### config.mk
export PLATFORM = asap7
export DESIGN_NAME = mod_n_updown_counter_flat
export DESIGN_NICKNAME = d
export VERILOG_FILES = /design/src/rtl/mod_n_updown_counter_if.sv /design/src/rtl/mod_n_updown_counter.sv /design/src/flat_wrapper.sv
export SDC_FILE = /design/constraint.sdc
export NUM_CORES = 1
export LEC_CHECK = 0
export ABC_CLOCK_PERIOD_IN_PS = 280
export BUFFER_PORTS_ARGS = -buffer_cell BUFx2_ASAP7_75t_R
export CORE_AREA = 1 1 5.1 5.3
export CORNER = BC
export CTS_CLUSTER_SIZE = 8
export DETAILED_ROUTE_END_ITERATION = 8
export DIE_AREA = 0 0 6.1 6.3
export PLACE_DENSITY = 0.69
export SLEW_MARGIN = 0
export SYNTH_ARGS = -nofsm -noshare
export SYNTH_HDL_FRONTEND = slang
export SYNTH_SLANG_ARGS = --single-unit
### constraint.sdc
# times in ps, capacitances in fF
create_clock -name clk -period 280 [get_ports clk]
set_clock_uncertainty 5 [all_clocks]
set_input_delay 28 -clock clk [delete_from_list [all_inputs] [get_ports clk]]
set_output_delay 28 -clock clk [all_outputs]
set_load 0.5 [all_outputs]
### src/rtl/mod_n_updown_counter_if.sv
// Control/status bundle for mod_n_updown_counter: the master drives commands,
// and the counter (slave) returns its count and the status pulses.
interface mod_n_updown_counter_if #(
  parameter int WIDTH = 3
);
  logic             clr;
  logic             load;
  logic [WIDTH-1:0] load_val;
  logic             en;
  logic             up_dn;
  logic [WIDTH-1:0] count;
  logic             tc;
  logic             wrap;
  logic             load_err;

  modport master (
    output clr, load, load_val, en, up_dn,
    input  count, tc, wrap, load_err
  );

  modport slave (
    input  clr, load, load_val, en, up_dn,
    output count, tc, wrap, load_err
  );
endinterface

### src/rtl/mod_n_updown_counter.sv
// Modulo-N up/down counter with clear, clamped load, cascade tc and wrap/load_err pulses.
// Define MOD_N_CNT_SAT_EN to saturate at the range ends instead of wrapping.
module mod_n_updown_counter #(
  parameter int MODULUS = 6,
  parameter int WIDTH   = 3
) (
  input  logic                  clk,
  input  logic                  rst,
  mod_n_updown_counter_if.slave bus
);

  if (WIDTH < 1 || WIDTH > 31 || MODULUS < 2 || MODULUS > (1 << WIDTH)) begin : g_bad_cfg
    $error("mod_n_updown_counter: MODULUS must be in 2..2**WIDTH");
  end

  localparam logic [WIDTH-1:0] MAXV = WIDTH'(MODULUS - 1);

  logic [WIDTH-1:0] cnt_q, cnt_d;
  logic             wrap_q, wrap_d;
  logic             lerr_q, lerr_d;
  logic             at_top, at_bot;

  assign at_top = (cnt_q == MAXV);
  assign at_bot = (cnt_q == '0);

  always_comb begin
    cnt_d  = cnt_q;
    wrap_d = 1'b0;
    lerr_d = 1'b0;
    if (bus.clr) begin
      cnt_d = '0;
    end else if (bus.load) begin
      // Out-of-range loads clamp to the top of the range and flag the error.
      if (bus.load_val > MAXV) begin
        cnt_d  = MAXV;
        lerr_d = 1'b1;
      end else begin
        cnt_d = bus.load_val;
      end
    end else if (bus.en) begin
      if (bus.up_dn) begin
        if (at_top) begin
`ifdef MOD_N_CNT_SAT_EN
          cnt_d  = MAXV;
`else
          cnt_d  = '0;
          wrap_d = 1'b1;
`endif
        end else begin
          cnt_d = cnt_q + WIDTH'(1);
        end
      end else begin
        if (at_bot) begin
`ifdef MOD_N_CNT_SAT_EN
          cnt_d  = '0;
`else
          cnt_d  = MAXV;
          wrap_d = 1'b1;
`endif
        end else begin
          cnt_d = cnt_q - WIDTH'(1);
        end
      end
    end
  end

  always_ff @(posedge clk or negedge rst) begin
    if (!rst) begin
      cnt_q  <= '0;
      wrap_q <= 1'b0;
      lerr_q <= 1'b0;
    end else begin
      cnt_q  <= cnt_d;
      wrap_q <= wrap_d;
      lerr_q <= lerr_d;
    end
  end

  // Combinational so a cascaded stage steps on the same edge this one wraps.
  assign bus.tc       = bus.en & ((bus.up_dn & at_top) | (~bus.up_dn & at_bot));
  assign bus.count    = cnt_q;
  assign bus.wrap     = wrap_q;
  assign bus.load_err = lerr_q;

endmodule
### src/flat_wrapper.sv
// flat-port wrapper written by rule: the top's interface ports become plain ports
module mod_n_updown_counter_flat 
#(
  parameter int MODULUS = 6,
  parameter int WIDTH   = 3
)
  (clk, rst, bus_clr, bus_load, bus_load_val, bus_en, bus_up_dn, bus_count, bus_tc, bus_wrap, bus_load_err);
  mod_n_updown_counter_if #(.WIDTH(WIDTH)) bus_i ();
  input  logic clk;
  input  logic rst;
  input wire logic [$bits(bus_i.clr)-1:0] bus_clr;
  input wire logic [$bits(bus_i.load)-1:0] bus_load;
  input wire logic [$bits(bus_i.load_val)-1:0] bus_load_val;
  input wire logic [$bits(bus_i.en)-1:0] bus_en;
  input wire logic [$bits(bus_i.up_dn)-1:0] bus_up_dn;
  output wire logic [$bits(bus_i.count)-1:0] bus_count;
  output wire logic [$bits(bus_i.tc)-1:0] bus_tc;
  output wire logic [$bits(bus_i.wrap)-1:0] bus_wrap;
  output wire logic [$bits(bus_i.load_err)-1:0] bus_load_err;
  assign bus_i.clr = bus_clr;
  assign bus_i.load = bus_load;
  assign bus_i.load_val = bus_load_val;
  assign bus_i.en = bus_en;
  assign bus_i.up_dn = bus_up_dn;
  assign bus_count = bus_i.count;
  assign bus_tc = bus_i.tc;
  assign bus_wrap = bus_i.wrap;
  assign bus_load_err = bus_i.load_err;
  mod_n_updown_counter #(.MODULUS(MODULUS), .WIDTH(WIDTH)) u_core (.clk(clk), .rst(rst), .bus(bus_i));
endmodule
# == After elaboration in Yosys (flattened, before gate mapping) ==
# Index checks and enable logic that the tools add are counted.
# op_classes
addsub,2
multipliers,0
div_mod_pow,0
magnitude_cmp,1
n_eq_ne,1
shift,0
n_mux,16
n_bitwise,5
reduce_logical,2
# op_table
operator,n
3-bit 2-to-1 mux,7
1-bit 2-to-1 mux,9
3-bit by 1-bit adder with 3-bit output (second input constant),1
1-bit AND,3
3-bit == test (second input constant),1
3-bit > comparator (second input constant),1
3-bit logical NOT,1
3-bit nonzero test,1
3-bit by 1-bit subtractor with 3-bit output (second input constant),1
1-bit NOT,1
1-bit bitwise OR,1
# totals
ff_bits,5
latchBits,0
ramBits,0
romBits,0
mem_count,0

# == Longest topological paths before layout ==
# Gate-level depths: netlist (run 1).
# depth
depth_word,6
depth_mapped,5

# == Worst setup path before layout (run 1) ==
# No wires, ideal clock.
# synth_timing
path_type,register -> register
from,register u_core.cnt_q[2] (netlist: u_core.bus.count[2])
to,register u_core.wrap_q (netlist: u_core.bus.wrap)
setup_time_ps,14.6
arrival_time_ps,116.3
t_required_ps,260.4
path_slack_ps,144.1
path_stages_with_launch,5
n_path_buf,0
cell_sequence,DFFASRHQNx1 INVx2 AND3x1 OA211x2 AND2x2
# synth_between
elab_chain_cells,6
word_cells_on_any_way,8
# synth_rtl
item,line,text
"start, declared",mod_n_updown_counter.sv:18,"logic [WIDTH-1:0] cnt_q, cnt_d;"
"start signal, assigned",mod_n_updown_counter.sv:73,cnt_q <= cnt_d;
3-bit == test / 3-bit logical NOT (equally long branches),"mod_n_updown_counter.sv:23, mod_n_updown_counter.sv:24",
"1-bit 2-to-1 mux, on equally long branches","mod_n_updown_counter.sv:42, mod_n_updown_counter.sv:53",
1-bit 2-to-1 mux (*),mod_n_updown_counter.sv:41,if (bus.up_dn) begin
1-bit 2-to-1 mux (*),mod_n_updown_counter.sv:40,end else if (bus.en) begin
1-bit 2-to-1 mux (*),mod_n_updown_counter.sv:32,end else if (bus.load) begin
1-bit 2-to-1 mux (*),mod_n_updown_counter.sv:30,if (bus.clr) begin
via u_core.wrap_d,mod_n_updown_counter.sv:19,"logic wrap_q, wrap_d;"
"end signal, assigned",mod_n_updown_counter.sv:74,wrap_q <= wrap_d;
"end, declared",mod_n_updown_counter.sv:19,
# The timed path passes the listed nets; every way through them passes the cells marked *.
# A chain may end at the register's enable or synchronous reset.

# == Worst setup path in the final report (run 1) ==
# layout_timing
from,register u_core.cnt_q[0] (netlist: u_core.bus.count[0])
to,output bus_tc
# layout_between
elab_chain_cells,4
word_cells_on_any_way,6
# layout_rtl
item,line,text
3-bit == test / 3-bit logical NOT (equally long branches),"mod_n_updown_counter.sv:23, mod_n_updown_counter.sv:24",
1-bit AND,mod_n_updown_counter.sv:80,assign bus.tc = bus.en & ((bus.up_dn & at_top) | (~bus.up_dn & at_bot));
1-bit bitwise OR (*),mod_n_updown_counter.sv:80,
1-bit AND (*),mod_n_updown_counter.sv:80,
"end, declared",flat_wrapper.sv:17,output wire logic [$bits(bus_i.tc)-1:0] bus_tc;
# Mark *: on every way between the ends. The rest lies on a longest branch, timed or not.

==> impl_metrics.toml, run 1 <==
[sta]
slew_headroom = 0.785
worst_slew_pin_slew_ps = 68.6
rsz0062_at_grt = "false"
fin_tns_setup_ps = 0
max_freq_mhz = 5240
setup_viol = 0
fin_crit_ps = 191
hold_viol_final = 0
hold-worst-slack_ps = 2.31
fin_crit_sh = 0.682
drv_slew = 0

[finish]
layout-drive-gt1-share = 0.464
final_common_cell = "BUFx2"
final_util = 0.487
final_nets = 79
mostFrequentLayoutCells = "BUFx2, INVx1, DFFASRHQNx1, TIEHIx1"
diodes = 0
syn2layout_area_growth_pct = 36.6

[floorplanning]
core-area_um2 = 16.4
die_w_um = 6.10
initial_core_util = 0.356
dieHeight_um = 6.30
die_area_um2 = 38.4
io_pins = 15
rows = 15

[clock_network]
cts.sinks = 5
cts_root_buf = "BUFx2"
cts_tree = "built"
clockBufferDepth = 2
post-cts-setup-buffers = 0
cts_resized = 0
htreeDepth = 1
cts_hold_buf = 1
numCtsBuffers = 3
cts.reportedPaths.clkPinSlew_ps = 9
clk_latency_ps = 26

[synthesis]
syn_area_um2 = 5.85
synth_flop_cell = "DFFASRHQNx1"
syn_inst = 48
yosys_warnings = 1
synth.distinct_cells = 23
synth_top_area_cell = "DFFASRHQNx1"
synth-async-reset-ratio = 1.00
yosys_register_bits = 5
synth_top_cell_area_share = 0.324
syn_avg_cell_area_um2 = 0.122
yosysSeqAreaShare = 0.324
yosys-top-cells-area = "DFFASRHQNx1, AO21x1, NAND2x1"

[route]
drt_iter0_markers = 11
avgRoutedWirePerCell_um = 1.07
drc = 0
first_pass_iters = 2
routed_via_density = 4.91
antenna_left = 0
num_vias = 486
drt_wl_total_um = 106

[worst_setup_path]
cp-start-kind = "register"
path_max_fanout = 9
reg2reg_depth = 4
cp-end-kind = "output pin"
cp.required_ps = 247
cp.arrival_ps = 158
slowest_delay_ps = 67
cp_slowest_cell = "DFFASRHQNx1"
crit_type = "register to output pin"
crit_chain = "INVx3, AND3x1, OA211x2, BUFx2"

[power]
p_seq_frac = 0.302
intPower_uw = 52.3
power_density_mw_per_mm2 = 9630
p_sw_uw = 24.7
power.share.switching = 0.320
clkPwrFrac = 0.381
ir_worst_vdd_mv = 1.69
power_frac_comb = 0.317
p_leak_nw = 3.93

[run]
cap_violations = 0

[worst_hold_path]
hp-class = "input pin to asynchronous set/reset pin"

[global_routing]
grt_pass1_wl_um = 185
grt_pass1_vias = 456
grt_usage = 0.0379
grt_start_max_net_pins = 10
grt_overflow = 0

[placement]
gp_congestion = 0.457
port_buffers = 14
hpwl_um = 91.7

[status]
status = "completed"
## synthesized netlist by cell type, types with 2 or more instances
library cell and instances:
BUFx6f 2, DFFASRHQNx1 5, INVx1 6, AO21x1 4, NOR2x1 2, AND2x2 2
NAND2x1 4, AND3x1 3, INVx2 2, OR3x1 2, AND4x1 2, OA211x2 3
## cell families (layout without fill, tap and decap cells)
family	Yosys count	in the layout	share of synthesized area
simple gates	18	18	0.287
compound gates	12	12	0.227
other cells	1	5	0.00748
buf+inv	11	28	0.127
xor+xnor	1	1	0.0274
flops	5	5	0.324
## sequential cells by signal (all words and copies together), names as in the netlist
register	count
u_core.bus.wrap	1
u_core.bus.load_err	1
u_core.bus.count	3
## power groups by stage
stage / clock network (mW) / logic, mW / registers (mW)
after floorplan: 0 / 0.0203 / 0.0210
after global placement: 0 / 0.0241 / 0.0235
after detailed placement: 0 / 0.0242 / 0.0236
after CTS: 0.0296 / 0.0245 / 0.0233
after global routing: 0.0311 / 0.0256 / 0.0235
final: 0.0294 / 0.0244 / 0.0232
## critical path, delay by kind of cell (launching register included)
family	cells	cell delay (ps)
flip-flops	1	67
buffers and inverters	2	26
AO/OA/AOI/OAI	1	19
AND/OR/NAND/NOR	1	18
## final timing paths
kind | startpoint | end | slack [ps]
worst max-delay path | u_core.bus.count[0] | bus_tc | 89
worst min-delay path | rst | u_core.bus.count[0] | 2
worst max register to register | u_core.bus.count[0] | u_core.bus.count[1] | 122
worst min register to register | u_core.bus.count[2] | u_core.bus.count[2] | 68
max in group asynchronous | rst | u_core.bus.load_err | 256
min in group clk | bus_load_val[1] | u_core.bus.load_err | 9
## final cells by class
class / instances / area (µm²)
Multi-Input combinational cell: 31 / 3.16
Fill cell: 98 / 8.41
Tie cell: 5 / 0.219
Clock buffer: 4 / 0.292
Sequential cell: 5 / 1.90
Tap cell: 30 / 0.875
Timing Repair Buffer: 15 / 1.09
Inverter: 9 / 0.452
## routing by layer
metal | GRT usage | part of all wire | routed length, µm
M7 | 0 | 0 | 0
M6 | 0 | 0 | 0
M5 | 0.0196 | 0.038 | 4
M4 | 0.0229 | 0.12 | 13
M3 | 0.0675 | 0.48 | 51
M2 | 0.0784 | 0.34 | 36
## metrics by stage
step	cells	worst slack, ps	power [mW]	area (µm²)
2_1_floorplan	52	144	0.0413	6.02
3_3_place_gp	94	119	0.0476	7.63
3_5_place_dp	94	118	0.0478	7.63
4_1_cts	99	88.7	0.0774	7.99
5_1_grt	99	84.3	0.0802	7.99
6_report	99	89.1	0.0770	7.99
(Power assumes the default switching activity.)
==> run 2, diff against run 1 <==
--- a/config.mk
+++ b/config.mk
@@ -5,14 +5,14 @@
 export SDC_FILE = /design/constraint.sdc
 export NUM_CORES = 1
 export LEC_CHECK = 0
-export ABC_CLOCK_PERIOD_IN_PS = 280
+export ABC_CLOCK_PERIOD_IN_PS = 160
 export BUFFER_PORTS_ARGS = -buffer_cell BUFx2_ASAP7_75t_R
 export CORE_AREA = 1 1 5.1 5.3
 export CORNER = BC
 export CTS_CLUSTER_SIZE = 8
 export DETAILED_ROUTE_END_ITERATION = 8
 export DIE_AREA = 0 0 6.1 6.3
-export PLACE_DENSITY = 0.69
+export PLACE_DENSITY = 0.72
 export SLEW_MARGIN = 0
 export SYNTH_ARGS = -nofsm -noshare
 export SYNTH_HDL_FRONTEND = slang
==> constraint.sdc (replaced) <==
# times in ps, capacitances in fF
create_clock -name clk -period 160 [get_ports clk]
set_clock_uncertainty 5 [all_clocks]
set_input_delay 16 -clock clk [delete_from_list [all_inputs] [get_ports clk]]
set_output_delay 16 -clock clk [all_outputs]
set_load 0.5 [all_outputs]
==> impl_metrics.toml, run 2 (synthesized netlist as in run 1, its figures left out) <==
[run]
cap_violations = 0

[clock_network]
numCtsBuffers = 3
cts_root_buf = "BUFx2"
clockBufferDepth = 2
htreeDepth = 1
cts.reportedPaths.clkPinSlew_ps = 9
cts_tree = "built"
clk_latency_ps = 26
cts.sinks = 5

[worst_hold_path]
hp-class = "input pin to asynchronous set/reset pin"

[finish]
final_nets = 90
syn2layout_area_growth_pct = 53.6
mostFrequentLayoutCells = "BUFx2, BUFx3, INVx1"
layout-drive-gt1-share = 0.538
largest_reg_flops = 3
diodes = 0
final_common_cell = "BUFx2"
fin_cells = 110

[route]
avgRoutedWirePerCell_um = 1.05
antenna_left = 0
first_pass_iters = 2
wl_m4_um = 13
drt_iter0_markers = 3
wl_m2_um = 37
num_vias = 548
drt_wl_total_um = 116
m3_length_um = 56
routed_via_density = 4.98
drc = 0

[worst_setup_path]
crit_type = "register to output pin"
cp.arrival_ps = 141
path_max_fanout = 4
cp_slowest_cell = "DFFASRHQNx1"
cp-start-kind = "register"
crit_chain = "BUFx6f, INVx3, AND3x1, OA211x2, BUFx3"
slowest_delay_ps = 42
cp.required_ps = 139
cp-end-kind = "output pin"

[placement]
gp_congestion = 0.465
hpwl_um = 86
port_buffers = 14
placedCellCount = 96

[sta]
hold_viol_final = 0
rsz0062_at_grt = "true"
hold-worst-slack_ps = 1.31
fin_crit_sh = 1.01
max_freq_mhz = 6170
worst_slew_pin_slew_ps = 25.0
timing.final.ws_setup_ps = -1.98
slew_headroom = 0.922
drv_slew = 0
setup_viol = 1
fin_tns_setup_ps = -1.98
fin_crit_ps = 162

[floorplanning]
rows = 15
io_pins = 15
core-area_um2 = 16.4
die_w_um = 6.10
initial_core_util = 0.356
die_area_um2 = 38.4
dieHeight_um = 6.30

[global_routing]
use_m3 = 0.0773
grt_start_max_net_pins = 8
grt_usage = 0.0422
grt_overflow = 0
grt_pass1_vias = 498
grtUsagem4 = 0.0195
grt_pass1_wl_um = 200
grt_busiest_layer = "M3"
m2_usage = 0.0752

[status]
violations = "setup timing"
status = "complete, but fails checks"

[power]
ir_worst_vdd_mv = 3.34
p_leak_nw = 4.92
power_density_mw_per_mm2 = 16500
total_power_uw = 148
run 2: cell count changes in the layout (fill, tap and decap cells not counted):
cell / previous run / this run
BUFx3: 0 / 8
BUFx2: 19 / 21
BUFx6f: 0 / 1
run 2: path summary, 6_finish.rpt:
| path | depth (start not counted) | endpoint | from | slack [ps] |
|---|---|---|---|---|
| max | 5 | bus_tc | u_core.bus.count[0] | -2 |
| min | 3 | u_core.bus.count[2] | rst | 1 |
| max reg2reg | 7 | u_core.bus.count[1] | u_core.bus.count[0] | 4 |
| min reg2reg | 2 | u_core.bus.wrap | u_core.bus.count[1] | 67 |
| max in group asynchronous | 3 | u_core.bus.count[0] | rst | 137 |
| min in group clk | 2 | u_core.bus.count[1] | bus_en | 5 |
run 2: stage by stage:
| step | worst slack [ps] | utilization | area [µm²] |
|---|---|---|---|
| 6_report | -1.98 | 0.548 | 8.98 |
| 5_1_grt | -5.94 | 0.548 | 8.98 |
| 4_1_cts | -2.12 | 0.542 | 8.89 |
| 3_5_place_dp | 12.9 | 0.476 | 7.80 |
| 3_3_place_gp | 13.7 | 0.476 | 7.80 |
| 2_1_floorplan | 24.1 | - | 6.02 |
run 2: layout make-up:
| type | instances | area (µm²) |
|---|---|---|
| Fill cell | 92 | 7.42 |
| Multi-Input combinational cell | 31 | 3.16 |
| Timing Repair Buffer | 26 | 2.08 |
| Sequential cell | 5 | 1.90 |
| Tap cell | 30 | 0.875 |
| Inverter | 9 | 0.452 |
| Clock buffer | 4 | 0.292 |
| Tie cell | 5 | 0.219 |
run 2: critical path, delay by kind of cell (launching register included):
kind	cells	cell delay [ps]
DFF	1	42
buffers and inverters	3	34
AOI/OAI and AO/OA	1	20
and+or+nand+nor	1	17
run 2: what timing repair did:
item | 4_1_cts | 5_1_grt
setup buffers | 5 | 1
pin swaps | 1 | 1
endpoints found under the hold margin | 6 | 0
endpoints found under the setup margin | 1 | 1
gates resized for setup | 3 | 0
hold buffers | 4 | 0
run 2: where the power goes:
| group | total [mW] | internal (mW) | leakage (nW) | switching, mW |
|---|---|---|---|---|
| registers | 0.0356 | 0.0339 | 0.528 | 0.00165 |
| logic | 0.0602 | 0.0345 | 4.22 | 0.0256 |
| clock network | 0.0527 | 0.0327 | 0.174 | 0.0200 |
| total | 0.148 | 0.101 | 4.92 | 0.0472 |
run 2: metal layers:
| layer | up-vias | share of wire |
|---|---|---|
| M1 | 221 | - |
| M2 | 282 | 0.32 |
| M3 | 36 | 0.48 |
| M4 | 9 | 0.11 |
| M5 | 0 | 0.078 |
| M6 | 0 | 0 |
| M7 | - | 0 |
==> run 3, diff against run 2 <==
--- a/config.mk
+++ b/config.mk
@@ -7,12 +7,14 @@
 export LEC_CHECK = 0
 export ABC_CLOCK_PERIOD_IN_PS = 160
 export BUFFER_PORTS_ARGS = -buffer_cell BUFx2_ASAP7_75t_R
-export CORE_AREA = 1 1 5.1 5.3
+export CELL_PAD_IN_SITES_DETAIL_PLACEMENT = 1
+export CELL_PAD_IN_SITES_GLOBAL_PLACEMENT = 1
+export CORE_MARGIN = 1
+export CORE_UTILIZATION = 33
 export CORNER = BC
 export CTS_CLUSTER_SIZE = 8
 export DETAILED_ROUTE_END_ITERATION = 8
-export DIE_AREA = 0 0 6.1 6.3
-export PLACE_DENSITY = 0.72
+export PLACE_DENSITY = 0.83
 export SLEW_MARGIN = 0
 export SYNTH_ARGS = -nofsm -noshare
 export SYNTH_HDL_FRONTEND = slang
==> impl_metrics.toml, run 3 (synthesized netlist as in run 1, its figures left out) <==
[status]
status = "complete, but fails checks"
violations = "setup timing"

[route]
m3_length_um = 70
antenna_left = 0
wl_m4_um = 10
avgRoutedWirePerCell_um = 1.25
drt_wl_total_um = 137
drc = 0
routed_via_density = 4.90
first_pass_iters = 2
wl_m2_um = 48
drt_iter0_markers = 7
num_vias = 539

[worst_setup_path]
cp_slowest_cell = "DFFASRHQNx1"
slowest_delay_ps = 42
cp.required_ps = 139
crit_chain = "BUFx6f, INVx3, AND3x1, OA211x2, BUFx3"
cp-start-kind = "register"
cp.arrival_ps = 142
path_max_fanout = 4
crit_type = "register to output pin"
cp-end-kind = "output pin"

[floorplanning]
io_pins = 15
die_w_um = 6.21
initial_core_util = 0.347
rows = 15
dieHeight_um = 6.21
core-area_um2 = 16.8
die_area_um2 = 38.6

[clock_network]
cts.reportedPaths.clkPinSlew_ps = 11
clk_latency_ps = 27
clockBufferDepth = 2
cts_tree = "built"
cts.sinks = 5
htreeDepth = 1
numCtsBuffers = 3
cts_root_buf = "BUFx2"

[finish]
final_util = 0.546
final_nets = 90
largest_reg_flops = 3
syn2layout_area_growth_pct = 57.3
mostFrequentLayoutCells = "BUFx2, BUFx3, INVx1"
layout-drive-gt1-share = 0.538
fin_cells = 110
diodes = 0
final_common_cell = "BUFx2"

[placement]
port_buffers = 14
placedCellCount = 96
dp_slack_ps = 12.3
hpwl_um = 101
gp_congestion = 0.474

[global_routing]
grt_usage = 0.0484
grt_pass1_vias = 576
grt_start_max_net_pins = 7
grt_pass1_wl_um = 221
grt_overflow = 0

[sta]
setup_viol = 1
fin_crit_ps = 163
max_freq_mhz = 6150
rsz0062_at_grt = "true"
hold_viol_final = 0
slew_headroom = 0.908
hold-worst-slack_ps = 0.457
drv_slew = 0
worst_slew_pin_slew_ps = 29.3
timing.final.ws_setup_ps = -2.56
fin_crit_sh = 1.02

[run]
cap_violations = 0

[power]
ir_worst_vdd_mv = 4.41
p_leak_nw = 5.25
power_density_mw_per_mm2 = 20100

[worst_hold_path]
hp-class = "input pin to asynchronous set/reset pin"
==> run 3: routing by layer <==
layer | vias to the layer above | part of all wire | track usage
M3 | 24 | 0.51 | 0.107
M6 | 0 | 0 | 0
M2 | 286 | 0.35 | 0.0883
M7 | - | 0 | 0
M1 | 221 | - | -
M4 | 8 | 0.073 | 0.0152
M5 | 0 | 0.051 | 0.0240
==> run 3: repair_timing <==
action,4_1_cts,5_1_grt
gates resized for setup,3,0
setup buffers,6,0
endpoints found under the setup margin,1,2
pin swaps,1,1
hold endpoints to repair,6,0
hold buffers,4,0
==> run 3: worst max-delay path: cells and delay by family (launching register included) <==
family,cells,cell delay (ps)
buffers and inverters,3,34
and+or+nand+nor,1,17
AOI/OAI and AO/OA,1,20
DFF,1,42
==> run 3: final timing paths <==
check	from	endpoint	slack, ps	cells after the start
max	u_core.bus.count[0]	bus_tc	-3	5
min	rst	u_core.bus.wrap	0.5	3
max reg2reg	u_core.bus.count[0]	u_core.bus.count[1]	2	6
min reg2reg	u_core.bus.count[1]	u_core.bus.wrap	72	2
max in group asynchronous	rst	u_core.bus.count[1]	136	3
min in group clk	bus_clr	u_core.bus.count[2]	6	3
==> run 3: area by class of cell <==
class                           count  area, µm²
Fill cell                         136       7.64
Multi-Input combinational cell     31       3.16
Timing Repair Buffer               26       2.14
Sequential cell                     5       1.90
Tap cell                           30      0.875
Clock buffer                        4      0.452
Inverter                            9      0.452
Tie cell                            5      0.219
==> run 3: stage by stage <==
step                power, mW  TNS [ps]  area, µm²
floorplan              0.0723         0       6.02
global placement       0.0855         0       7.80
detailed placement     0.0860         0       7.80
CTS                     0.185     -3.08       9.20
global route            0.189     -6.37       9.20
finish                  0.185     -2.56       9.20
==> run 3: power breakdown <==
group          internal, mW  switching, mW
clock network        0.0666         0.0219
logic                0.0349         0.0256
registers            0.0339        0.00217
total                 0.135         0.0497
